===== config.mk =====
export PLATFORM = ihp-sg13g2
export DESIGN_NAME = spi_master_frame
export DESIGN_NICKNAME = d
export VERILOG_FILES = /design/src/rtl/spi_master_frame.sv
export SDC_FILE = /design/constraint.sdc
export NUM_CORES = 1
export LEC_CHECK = 0
export ABC_AREA = 1
export BUFFER_PORTS_ARGS = -buffer_cell sg13g2_buf_2
export CAP_MARGIN = 25
export CORE_MARGIN = 22
export CORE_UTILIZATION = 45
export CTS_CLUSTER_DIAMETER = 50
export DETAILED_ROUTE_END_ITERATION = 16
export PLACE_DENSITY = 0.66
export SLEW_MARGIN = 10
export SYNTH_ARGS = -nofsm -noshare
export SYNTH_HDL_FRONTEND = slang
export SYNTH_SLANG_ARGS = --single-unit

===== constraint.sdc =====
create_clock -name clk -period 3.4 [get_ports clk]
set_input_delay 0.68 -clock clk [delete_from_list [all_inputs] [get_ports clk]]
set_output_delay 0.68 -clock clk [all_outputs]
set_load 0.1 [all_outputs]

===== src/rtl/spi_master_frame.sv =====
// rtl/spi_master_frame.sv - SPI master shifting one {rw, addr, data} frame per transaction
//
// Purpose:
//   Shifts one command frame, MSB first: a R/W bit, ADDR_W address bits and
//   DATA_W data bits (F = 1 + ADDR_W + DATA_W). Supports all four CPOL/CPHA
//   modes and a programmable half-period divider. On read frames the data
//   field goes out as zeros, and the last DATA_W sampled miso bits land in
//   rd_data in the cycle done pulses.
//
// Parameters:
//   HALF_DIV  clk cycles per SCK half-period (>= 1)
//   ADDR_W    address bits per frame (>= 1)
//   DATA_W    data bits per frame (>= 1)
//   CPOL      SCK idle level
//   CPHA      0: sample on leading edge, 1: sample on trailing edge
//
// Ports:
//   clk      in   system clock, rising edge
//   rst      in   synchronous active-high reset, aborts any frame in flight
//   start    in   transaction request, accepted only while busy = 0
//   rw       in   1 = read, 0 = write; first frame bit
//   addr_in  in   address, captured at accept
//   wr_data  in   write data, captured at accept
//   busy     out  high from the cycle after accept through the deselect gap
//   done     out  one-cycle pulse as cs_n rises
//   rd_data  out  last read data, updated only with done on read frames
//   miso     in   serial input
//   mosi     out  serial output
//   sck      out  serial clock
//   cs_n     out  chip select, active low

module spi_master_frame #(
    parameter int HALF_DIV = 50,
    parameter int ADDR_W   = 7,
    parameter int DATA_W   = 8,
    parameter int CPOL     = 0,
    parameter int CPHA     = 0
) (
    input  logic              clk,
    input  logic              rst,
    input  logic              start,
    input  logic              rw,
    input  logic [ADDR_W-1:0] addr_in,
    input  logic [DATA_W-1:0] wr_data,
    output logic              busy,
    output logic              done,
    output logic [DATA_W-1:0] rd_data,
    input  logic              miso,
    output logic              mosi,
    output logic              sck,
    output logic              cs_n
);

    localparam int F      = 1 + ADDR_W + DATA_W;
    localparam int EDGES  = 2 * F;
    localparam int DIV_W  = $clog2(HALF_DIV + 1);
    localparam int EDGE_W = $clog2(EDGES + 1);

    localparam logic [DIV_W-1:0]  DIV_LAST  = DIV_W'(HALF_DIV - 1);
    localparam logic [EDGE_W-1:0] EDGE_LAST = EDGE_W'(EDGES);
    localparam logic              SCK_IDLE  = 1'(CPOL);

    typedef enum logic [2:0] {
        IDLE,
        LEAD,
        SHIFT,
        LAG,
        GAP
    } state_t;

    state_t              state;
    logic [DIV_W-1:0]    div_cnt;
    logic [EDGE_W-1:0]   edge_cnt;
    logic [F-1:0]        tx_sh;
    logic [DATA_W-1:0]   rx_sh;
    logic                rw_q;

    logic                tick;
    logic [EDGE_W-1:0]   edge_next;
    logic                sample_now;
    logic                shift_now;
    logic [F-1:0]        frame;

    // One tick per SCK half-period; every phase is a whole number of these.
    assign tick      = (div_cnt == DIV_LAST);
    assign edge_next = edge_cnt + 1'b1;

    // Odd edge numbers are leading edges. CPHA picks which parity samples.
    assign sample_now = (CPHA == 0) ? edge_next[0] : ~edge_next[0];

    // The opposite edge moves mosi, except the final edge: for CPHA=0 the
    // last bit has already been presented and must hold until deselect.
    assign shift_now = ~sample_now && (edge_next != EDGE_LAST);

    // Read frames send a zero data field; the peripheral drives it instead.
    assign frame = {rw, addr_in, rw ? {DATA_W{1'b0}} : wr_data};

    always_ff @(posedge clk) begin
        if (rst) begin
            state    <= IDLE;
            div_cnt  <= '0;
            edge_cnt <= '0;
            tx_sh    <= '0;
            rx_sh    <= '0;
            rw_q     <= 1'b0;
            busy     <= 1'b0;
            done     <= 1'b0;
            rd_data  <= '0;
            mosi     <= 1'b0;
            sck      <= SCK_IDLE;
            cs_n     <= 1'b1;
        end else begin
            done <= 1'b0;

            case (state)
                IDLE: begin
                    div_cnt  <= '0;
                    edge_cnt <= '0;
                    if (start) begin
                        state <= LEAD;
                        busy  <= 1'b1;
                        cs_n  <= 1'b0;
                        rw_q  <= rw;
                        if (CPHA == 0) begin
                            // First bit must be valid before the leading
                            // edge samples it, so present it with cs_n.
                            mosi  <= frame[F-1];
                            tx_sh <= frame << 1;
                        end else begin
                            // Edge 1 presents the first bit.
                            mosi  <= 1'b0;
                            tx_sh <= frame;
                        end
                    end
                end

                // LEAD covers the setup half-period; its closing tick is
                // SCK edge 1. SHIFT then runs edges 2..2F on each tick.
                LEAD, SHIFT: begin
                    if (!tick) begin
                        div_cnt <= div_cnt + 1'b1;
                    end else begin
                        div_cnt  <= '0;
                        sck      <= ~sck;
                        edge_cnt <= edge_next;
                        if (sample_now) begin
                            // Keep only the newest DATA_W samples; command
                            // and address phase bits fall off the top.
                            rx_sh <= DATA_W'({rx_sh, miso});
                        end else if (shift_now) begin
                            mosi  <= tx_sh[F-1];
                            tx_sh <= tx_sh << 1;
                        end
                        if (edge_next == EDGE_LAST) begin
                            state <= LAG;
                        end else begin
                            state <= SHIFT;
                        end
                    end
                end

                // Hold-time half-period after the last edge, then deselect.
                LAG: begin
                    if (!tick) begin
                        div_cnt <= div_cnt + 1'b1;
                    end else begin
                        div_cnt <= '0;
                        cs_n    <= 1'b1;
                        mosi    <= 1'b0;
                        done    <= 1'b1;
                        if (rw_q) begin
                            rd_data <= rx_sh;
                        end
                        state <= GAP;
                    end
                end

                // Minimum cs_n high time before the next frame can start.
                GAP: begin
                    if (!tick) begin
                        div_cnt <= div_cnt + 1'b1;
                    end else begin
                        div_cnt <= '0;
                        busy    <= 1'b0;
                        state   <= IDLE;
                    end
                end

                default: begin
                    state <= IDLE;
                end
            endcase
        end
    end

endmodule


==> impl_metrics.py, run 1 <==
metrics = {
    "floorplanning": {
        "design.die.area_um2": 21700,
        "die_width_um": 147,
        "pin_count": 33,
        "tapCellCount": 0,
        "die_h_um": 147,
        "rows": 27,
        "start_util_pct": 45.7,
        "core_um2": 10500,
    },
    "routing": {
        "drtPass1Iterations": 4,
        "vias": 2115,
        "drt_iter0_drc": 124,
        "wl_metal3_um": 3260,
        "remaining_drc_errors": 0,
        "wl_metal2_um": 4410,
        "wirelength_um": 7800,
        "wl_metal4_um": 135,
        "wl_per_cell_um": 18.5,
        "antenna_left": 0,
        "via_per_inst": 5.02,
    },
    "critical_path": {
        "worst_ep_required_time_ps": 3510,
        "reg2reg_to": "tx_sh[14]$_SDFFE_PP0P_",
        "r2r_cells": 11,
        "crit_path_max_fanout": 8,
        "endpoint_kind": "flip-flop",
        "critPathMaxStageDelay_ps": 240,
        "rrSetupSlack_ps": 1930,
        "critical_path.slowest_cell": "dfrbpq_1",
        "critPathLaunchType": "flip-flop",
        "crit_arrival_ps": 1580,
        "crit_chain": "nand2_2 > nor2_2 > nand2_2 > nand2_2 > nand2_2 > nor2b_2 > nand2_2 > inv_4 > buf_1 > nor2_2 > nor2_2",
        "regToRegStartpoint": "div_cnt[0]$_SDFFE_PP0P_",
        "path_class": "flip-flop to flip-flop",
        "critical_path.most_common_cell": "nand2_2",
    },
    "min_path": {
        "hold_path.class": "flip-flop to flip-flop",
        "hold_start": "sck$_SDFFE_PP0P_",
        "min_to": "sck$_SDFFE_PP0P_",
        "holdPathStages": 1,
    },
    "global_route": {
        "grt_usage_pct": 5.22,
        "grt_max_degree": 9,
        "grt_pass1_wl_um": 12900,
        "antenna_found_initial": 0,
        "gr-total-overflow": 0,
        "grt_pass1_vias": 2275,
    },
    "clock_network": {
        "clock-sinks": 52,
        "cts_resized": 0,
        "cts_setup_buffers": 0,
        "cts_hold_buf": 0,
        "path_clk_slew_ps": 50,
        "cts_made_buffers": 9,
        "cts-htree-levels": 3,
        "cts_tree": "done",
        "insertion_delay_ps": 230,
        "clockBufferDepth": 2,
        "root_buffer": "buf_4",
    },
    "placed_design": {
        "hpwl_um": 6190,
        "gp_congestion": 0.483,
        "portBuffers": 32,
    },
    "yosys": {
        "synth.avg_cell_area_um2": 15.1,
        "yosysWarnings": 1,
        "synthCells": 318,
        "synthTopCellsByArea": "dfrbpq_1, a21oi_1, nand2_1, nor2_2, nor2_1",
        "syn_area_um2": 4810,
        "synth_cell_types": 23,
        "synth_top_cell_area_share_pct": 53.0,
        "synth-seq-cells": 52,
        "synth.largest_area_cell": "dfrbpq_1",
        "yosysSeqAreaShare_pct": 53.0,
    },
    "sta": {
        "finalMaxSlewViolations": 0,
        "skew_ps": 5.72,
        "finalHoldViolCount": 0,
        "tightestPinTransition_ps": 326,
        "fin_crit_sh_pct": 43.2,
        "slew_headroom_pct": 87.0,
        "fin_crit_ps": 1470,
        "timing.fmax_mhz": 680,
        "setup_viol": 0,
        "drv_fanout": 0,
        "final.setup.tns_ps": 0,
        "rsz0062_at_grt": "false",
    },
    "power": {
        "power_uw": 1340,
        "cellPowerDensity_nw_per_um2": 237,
        "ir_drop_uv": 3220,
        "leakagePower_uw": 0.319,
    },
    "finish": {
        "nNetsFinal": 439,
        "fill_cells": 643,
        "antenna_cells": 0,
        "syn2layout_area_growth_pct": 17.4,
        "layout-drive-gt1-share_pct": 17.8,
    },
    "run": {
        "max_cap_viol_count": 0,
    },
    "run_status": {
        "outcome": "completed",
    },
}
==> Yosys cell counts (all sizes together) <==
library cell / count
tiehi: 1
nor3: 14
buf: 13
nor2: 55
dfrbpq: 52
nand2: 48
a21o: 1
nand3: 17
nor2b: 16
a22oi: 1
nand2b: 2
inv: 27
a21oi: 47
o21ai: 24
==> kinds of logic after synthesis <==
family	count (synthesis)	share of synthesized area [%]
and+or+nand+nor	152	27.1
other	1	0.151
DFF	52	53.0
buffers and inverters	40	5.74
AOI/OAI and AO/OA	73	14.0
==> power breakdown <==
group	internal [uW]	switching (uW)	total (uW)
logic	72.9	134	207
clock network	101	132	233
registers	882	16.6	898
total	1060	282	1340
==> registers in the layout (all words and copies together), names as in the netlist <==
signal	count
rx_sh	8
sck	1
rw_q	1
busy	1
tx_sh	15
edge_cnt	6
rd_data	8
div_cnt	6
cs_n	1
state	3
done	1
mosi	1
==> worst max-delay path: cells and delay by family (launching register included) <==
kind                   cells  cell delay, ps
flip-flops                 1             240
buffers and inverters      2             300
AND/OR/NAND/NOR            9             820
==> metal layers <==
metal | vias to the layer above | part of all wire (%) | global-route usage (%)
Metal5 | - | 0 | 0
Metal4 | 0 | 1.7 | 0
Metal3 | 19 | 42 | 8.03
Metal2 | 873 | 56 | 13.5
Metal1 | 1223 | - | -
==> worst max-delay path by stage <==
stage	slack [ps]	depth (start not counted)	start	end
floorplan	2070	8	start	tx_sh[10]$_SDFFE_PP0P_
global placement	1730	9	start	tx_sh[7]$_SDFFE_PP0P_
detailed placement	1690	9	start	tx_sh[9]$_SDFFE_PP0P_
CTS	1890	11	div_cnt[0]$_SDFFE_PP0P_	tx_sh[14]$_SDFFE_PP0P_
global route	1740	11	div_cnt[0]$_SDFFE_PP0P_	tx_sh[14]$_SDFFE_PP0P_
finish	1930	11	div_cnt[0]$_SDFFE_PP0P_	tx_sh[14]$_SDFFE_PP0P_
==> final cells by class <==
type / count / area [um^2] / share of cell area (%)
Clock inverter: 4 / 21.8 / 0.386
Sequential cell: 52 / 2550 / 45.1
Timing Repair Buffer: 52 / 435 / 7.71
Tie cell: 52 / 377 / 6.68
Multi-Input combinational cell: 225 / 1980 / 35.0
Inverter: 27 / 156 / 2.76
Clock buffer: 9 / 131 / 2.31
==> through the flow <==
step                      util, %  cell area [um^2]  hold slack, ps  setup WS [ps]  std cells
after floorplan                 -              5180             262           2070        369
after global placement       52.2              5490             275           1730        408
after detailed placement     52.2              5490             282           1690        408
after CTS                    53.6              5650             297           1890        421
after global routing         53.6              5650             312           1740        421
final                        53.6              5650             293           1930        421
==> placed cells by master (no fill, tap or decap) <==
cell	n
a21o_1	1
a21oi_1	46
a21oi_2	1
a22oi_1	1
buf_1	20
buf_2	32
buf_4	9
dfrbpq_1	52
inv_1	28
inv_2	2
inv_4	1
nand2_1	43
nand2_2	5
nand2b_1	2
nand3_1	17
nor2_1	32
nor2_2	23
nor2b_1	15
nor2b_2	1
nor3_1	13
nor3_2	1
o21ai_1	24
tiehi	52
Note: power is estimated with default switching activity, not from simulation.
==> run 2: changes to the inputs <==
--- a/config.mk
+++ b/config.mk
@@ -5,14 +5,14 @@
 export SDC_FILE = /design/constraint.sdc
 export NUM_CORES = 1
 export LEC_CHECK = 0
-export ABC_AREA = 1
+export ABC_AREA = 0
 export BUFFER_PORTS_ARGS = -buffer_cell sg13g2_buf_2
 export CAP_MARGIN = 25
 export CORE_MARGIN = 22
 export CORE_UTILIZATION = 45
 export CTS_CLUSTER_DIAMETER = 50
 export DETAILED_ROUTE_END_ITERATION = 16
-export PLACE_DENSITY = 0.66
+export PLACE_DENSITY = 0.68
 export SLEW_MARGIN = 10
 export SYNTH_ARGS = -nofsm -noshare
 export SYNTH_HDL_FRONTEND = slang
==> constraint.sdc (replaced) <==
create_clock -name clk -period 1.3 [get_ports clk]
set_input_delay 0.26 -clock clk [delete_from_list [all_inputs] [get_ports clk]]
set_output_delay 0.26 -clock clk [all_outputs]
set_load 0.1 [all_outputs]
==> run 2 against run 1 <==
  * Clock-buffer cell count did not move
  * Non-clock buffer count is 20 higher
  * Critical path depth down 5
  * Wire length grew 17%
  * Sequential power is 150% higher
  * Utilization decreased by 0.12 points
  * Setup slack worse by 1900 ps
  * Total power rose by 130%
  * Critical endpoint is now rd_data[1]$_SDFFE_PP0P_
  * Highest routed layer unchanged
==> impl_metrics.py, run 2 <==
metrics = {
    "critical_path": {
        "critPathLaunchType": "flip-flop",
        "path_class": "flip-flop to flip-flop",
        "r2r_cells": 6,
        "critPathLaunch": "div_cnt[2]$_SDFFE_PP0P_",
        "reg2reg_to": "rd_data[1]$_SDFFE_PP0P_",
        "endpoint_kind": "flip-flop",
        "worst_ep_required_time_ps": 1410,
        "crit_arrival_ps": 1340,
        "regToRegStartpoint": "div_cnt[2]$_SDFFE_PP0P_",
        "crit_path_max_fanout": 6,
        "rrSetupSlack_ps": 80,
        "endpoint": "rd_data[1]$_SDFFE_PP0P_",
    },
    "min_path": {
        "hold_path.class": "input port to flip-flop",
    },
    "floorplanning": {
        "core_um2": 11300,
        "tapCellCount": 0,
        "die_h_um": 152,
        "start_util_pct": 46.0,
        "die_width_um": 152,
        "design.die.area_um2": 23000,
        "rows": 28,
        "pin_count": 33,
    },
    "power": {
        "cellPowerDensity_nw_per_um2": 511,
        "power_uw": 3100,
        "leakagePower_uw": 0.351,
        "ir_drop_uv": 4690,
    },
    "yosys": {
        "synthFlopType": "dfrbpq_1",
        "synth_top_cell_area_share_pct": 48.9,
        "synth.avg_cell_area_um2": 16.4,
        "yosysSeqAreaShare_pct": 48.9,
        "synth_commonest_cells": "a21oi_1, dfrbpq_1, nor3_1",
        "synth-seq-cells": 52,
        "yosysWarnings": 1,
        "synth.largest_area_cell": "dfrbpq_1",
        "synthCells": 317,
        "synthTopCellsByArea": "dfrbpq_1, a21oi_1, nor3_1, mux2_1, nand2_1",
        "syn_area_um2": 5210,
        "synth_cell_types": 34,
    },
    "finish": {
        "post-route-util_pct": 53.5,
        "reg_top3": "tx_sh x15, rd_data x8, rx_sh x8",
        "layout-drive-gt1-share_pct": 14.0,
        "multi_input_area_um2": 2330,
        "fill_cells": 656,
        "largest_reg_flops": 15,
        "nNetsFinal": 448,
        "largest-register": "tx_sh",
        "antenna_cells": 0,
        "syn2layout_area_growth_pct": 16.4,
        "seq_area_um2": 2550,
        "final_cell_mix": "a21oi_1, dfrbpq_1, tiehi",
    },
    "clock_network": {
        "cts-htree-levels": 3,
        "cts_hold_buf": 0,
        "insertion_delay_ps": 230,
        "root_buffer": "buf_4",
        "clock-sinks": 52,
        "clockBufferDepth": 2,
        "cts_made_buffers": 9,
        "path_clk_slew_ps": 50,
        "cts_tree": "done",
    },
    "global_route": {
        "grt_pass1_vias": 2419,
        "gr-total-overflow": 0,
        "grt_usage_pct": 5.52,
        "antenna_found_initial": 0,
        "grt_pass1_wl_um": 14600,
        "grt_max_degree": 9,
    },
    "routing": {
        "wl_per_cell_um": 21.2,
        "antenna_left": 0,
        "wl_metal2_um": 5130,
        "via_per_inst": 5.50,
        "vias": 2367,
        "drt_iter0_drc": 98,
        "wirelength_um": 9130,
        "wl_metal3_um": 3780,
        "remaining_drc_errors": 0,
        "wl_metal4_um": 216,
        "drtPass1Iterations": 4,
    },
    "sta": {
        "fin_crit_ps": 1220,
        "timing.fmax_mhz": 818,
        "finalMaxSlewViolations": 0,
        "drv_fanout": 0,
        "finalHoldViolCount": 0,
        "tightestPinTransition_ps": 273,
        "slew_headroom_pct": 89.1,
        "setup_viol": 0,
        "skew_ps": 6.33,
        "fin_crit_sh_pct": 94.0,
    },
    "run_status": {
        "outcome": "completed",
    },
    "run": {
        "max_cap_viol_count": 0,
    },
    "placed_design": {
        "portBuffers": 32,
        "hpwl_um": 6980,
        "gp_congestion": 0.478,
    },
}
run 2: cell types whose count changed after synthesis, moves of 16 or more:
cell | before | now
nor2_2 | 23 | 1
nand2b_1 | 2 | 19
nand2_1 | 43 | 27
inv_1 | 24 | 7
nor3_1 | 13 | 39
nor2_1 | 32 | 14
run 2: stage by stage:
| stage | TNS, ps | area (um^2) | setup slack [ps] | cells | hold WS, ps |
|---|---|---|---|---|---|
| 5_1_grt | -4.89 | 6060 | -4.89 | 430 | 176 |
| 6_report | 0 | 6060 | 78.1 | 430 | 197 |
| 3_3_place_gp | 0 | 5870 | 73.9 | 415 | 288 |
| 3_5_place_dp | 0 | 5870 | 59.1 | 415 | 292 |
| 4_1_cts | 0 | 6030 | 19.0 | 428 | 181 |
| 2_1_floorplan | 0 | 5580 | 164 | 368 | 273 |
run 2: where the power goes:
| group | total, uW | switching [uW] | internal, uW |
|---|---|---|---|
| clock | 616 | 351 | 265 |
| combinational | 256 | 150 | 107 |
| sequential | 2230 | 17.8 | 2210 |
run 2: what timing repair did:
action / CTS / global route
endpoints found under the setup margin: 0 / 24
hold endpoints to repair: 0 / 0
setup buffers: 0 / 2
resized for setup: 0 / 7
run 2: worst max-delay path: stages (launching register included):
cell and delay (ps):
dfrbpq_1 220, or2_2 170, nor4_2 170, and3_1 260, buf_1 140, nand2b_1 80
a21oi_1 60
run 2: kinds of logic (layout without fill, tap and decap cells):
kind of cell / Yosys count / after routing / synth area share, %
AND/OR/NAND/NOR: 143 / 143 / 25.2
buffers and inverters: 30 / 92 / 6.45
AO/OA/AOI/OAI: 72 / 72 / 13.0
flip-flops: 52 / 52 / 48.9
other: 1 / 52 / 0.139
XOR/XNOR: 4 / 4 / 1.11
multiplexers: 15 / 15 / 5.23
run 2: layout make-up:
type,count,area share (%)
inverters,7,0.629
repair buffers,72,10.1
clock inverters,4,0.359
multi-input cells,234,38.5
flip-flops and latches,52,42.0
tie cells,52,6.23
clock buffers,9,2.16
run 2: metal layers:
metal | track usage, % | up-vias | share of wire [%]
Metal5 | 0 | - | 0
Metal4 | 0 | 0 | 2.4
Metal1 | - | 1309 | -
Metal3 | 8.09 | 49 | 41
Metal2 | 14.8 | 1009 | 56
run 2: worst min path at each step:
stage,startpoint,endpoint,depth (start not counted),slack (ps)
floorplan,edge_cnt[3]$_SDFFE_PP0P_,edge_cnt[3]$_SDFFE_PP0P_,2,270
finish,miso,rx_sh[0]$_SDFFE_PP0P_,3,200
global route,miso,rx_sh[0]$_SDFFE_PP0P_,3,180
global placement,rx_sh[7]$_SDFFE_PP0P_,rd_data[7]$_SDFFE_PP0P_,2,290
CTS,miso,rx_sh[0]$_SDFFE_PP0P_,3,180
detailed placement,tx_sh[1]$_SDFFE_PP0P_,tx_sh[1]$_SDFFE_PP0P_,2,290
==> run 3: changes to the inputs <==
--- a/config.mk
+++ b/config.mk
@@ -12,7 +12,7 @@
 export CORE_UTILIZATION = 45
 export CTS_CLUSTER_DIAMETER = 50
 export DETAILED_ROUTE_END_ITERATION = 16
-export PLACE_DENSITY = 0.68
+export PLACE_DENSITY = 0.66
 export SLEW_MARGIN = 10
 export SYNTH_ARGS = -nofsm -noshare
 export SYNTH_HDL_FRONTEND = slang
==> run 3 against run 2 <==
  * Non-clock buffer count did not move
  * Wire length fell by 1.2%
  * Die area did not move
  * Setup slack improved by 10 ps
  * Global-route usage barely moved
  * Design area fell by 0.18%
  * Via count rose by 0.42%
  * Clock skew barely moved
  * Combinational power barely moved
  * Fmax rose by 0.83%
  * Largest cell class unchanged
==> impl_metrics.py, run 3 (synthesis results as in run 2) <==
metrics = {
    "power": {
        "p_seq_share_pct": 71.8,
        "cellPowerDensity_nw_per_um2": 513,
        "p_switching_uw": 525,
        "power.internal_uw": 2580,
        "p_sw_share_pct": 16.9,
        "leakagePower_uw": 0.343,
        "power_uw": 3100,
        "ir_drop_uv": 3890,
        "combPwrFrac_pct": 8.2,
        "clkPwrFrac_pct": 20.1,
    },
    "floorplanning": {
        "start_util_pct": 46.0,
        "design.die.area_um2": 23000,
        "die_h_um": 152,
        "die_width_um": 152,
        "tapCellCount": 0,
        "core_um2": 11300,
        "pin_count": 33,
        "rows": 28,
    },
    "global_route": {
        "grt_pass1_wl_um": 15000,
        "grt_max_degree": 9,
        "antenna_found_initial": 0,
        "gr-total-overflow": 0,
        "grt_usage_pct": 5.54,
        "grt_pass1_vias": 2499,
    },
    "clock_network": {
        "clock-sinks": 52,
        "clockBufferDepth": 2,
        "cts_hold_buf": 0,
        "path_clk_slew_ps": 50,
        "root_buffer": "buf_4",
        "cts_made_buffers": 9,
        "cts_tree": "done",
        "cts-htree-levels": 3,
        "insertion_delay_ps": 240,
    },
    "finish": {
        "post-route-util_pct": 53.4,
        "fill_cells": 686,
        "seq_area_um2": 2550,
        "largest_reg_flops": 15,
        "nNetsFinal": 448,
        "reg_top3": "tx_sh x15, rd_data x8, rx_sh x8",
        "layout-drive-gt1-share_pct": 14.9,
        "largest-register": "tx_sh",
        "final_cell_mix": "a21oi_1, tiehi, dfrbpq_1",
        "antenna_cells": 0,
        "final_cells": 430,
        "multi_input_area_um2": 2340,
        "syn2layout_area_growth_pct": 16.2,
        "fin_area_um2": 6050,
    },
    "placed_design": {
        "hpwl_um": 6870,
        "gp_congestion": 0.479,
        "portBuffers": 32,
        "placed_area_um2": 5830,
        "placedCellCount": 412,
    },
    "critical_path": {
        "path_class": "flip-flop to flip-flop",
        "endpoint_kind": "flip-flop",
        "crit_path_max_fanout": 7,
        "crit_arrival_ps": 1310,
        "critPathLaunchType": "flip-flop",
        "worst_ep_required_time_ps": 1400,
    },
    "sta": {
        "rsz0062_at_grt": "false",
        "setup_viol": 0,
        "fin_crit_ps": 1210,
        "timing.fmax_mhz": 825,
        "drv_fanout": 0,
        "skew_ps": 6.61,
        "fin_crit_sh_pct": 93.2,
        "final.setup.tns_ps": 0,
        "finalHoldViolCount": 0,
        "finalMaxSlewViolations": 0,
        "slew_headroom_pct": 89.0,
        "tightestPinTransition_ps": 277,
    },
    "routing": {
        "vias": 2377,
        "antenna_left": 0,
        "via_per_inst": 5.53,
        "drtPass1Iterations": 4,
        "remaining_drc_errors": 0,
        "wirelength_um": 9020,
        "wl_per_cell_um": 21.0,
        "drt_iter0_drc": 83,
    },
    "min_path": {
        "hold_path.class": "input port to flip-flop",
    },
    "run_status": {
        "outcome": "completed",
    },
    "run": {
        "max_cap_viol_count": 0,
    },
}
==> run 3: area by class of cell <==
type | count | area share, %
Inverter | 7 | 0.630
Timing Repair Buffer | 72 | 9.84
Tie cell | 52 | 6.24
Clock buffer | 9 | 2.16
Clock inverter | 4 | 0.360
Sequential cell | 52 | 42.1
Multi-Input combinational cell | 234 | 38.6
==> run 3: worst paths after layout <==
path                                              start                       to  slack, ps  depth (start not counted)
worst max-delay path            div_cnt[3]$_SDFFE_PP0P_    rx_sh[2]$_SDFFE_PP0P_         90                          6
worst min-delay path                               miso    rx_sh[0]$_SDFFE_PP0P_        200                          3
worst max register to register  div_cnt[3]$_SDFFE_PP0P_    rx_sh[2]$_SDFFE_PP0P_         90                          6
worst min register to register    rx_sh[7]$_SDFFE_PP0P_  rd_data[7]$_SDFFE_PP0P_        310                          2
==> run 3: metrics by stage <==
| stage | hold slack, ps | setup slack [ps] |
|---|---|---|
| after CTS | 183 | 0.484 |
| after floorplan | 273 | 164 |
| after global placement | 288 | 45.5 |
| final | 197 | 88.1 |
| after global routing | 185 | 5.46 |
| after detailed placement | 294 | 24.0 |
==> run 3: worst max-delay path, stage by stage, from the launching register on <==
cell and delay [ps]:
dfrbpq_1 210, or2_2 170, or3_2 220, nor3_2 170, buf_2 160, nand2_1 60
a21oi_1 80
==> run 3: power groups by stage <==
stage	logic, uW	registers (uW)	clock network, uW
floorplan	167	2280	0
global placement	245	2260	0
detailed placement	249	2260	0
CTS	250	2230	655
global route	282	2230	702
finish	253	2230	623
==> run 3: per-layer routing <==
layer,GRT usage [%],share of wire [%],wire length [um],up-vias
Metal1,-,-,-,1306
Metal2,14.3,56,5050,1040
Metal3,8.57,43,3850,31
Metal4,0,1.4,128,0
Metal5,0,0,0,-
==> run 3: what timing repair did <==
| action | 4_1_cts | 5_1_grt |
|---|---|---|
| setup buffers | 0 | 5 |
| endpoints found under the hold margin | 0 | 0 |
| resized for setup | 0 | 10 |
| endpoints found under the setup margin | 0 | 29 |
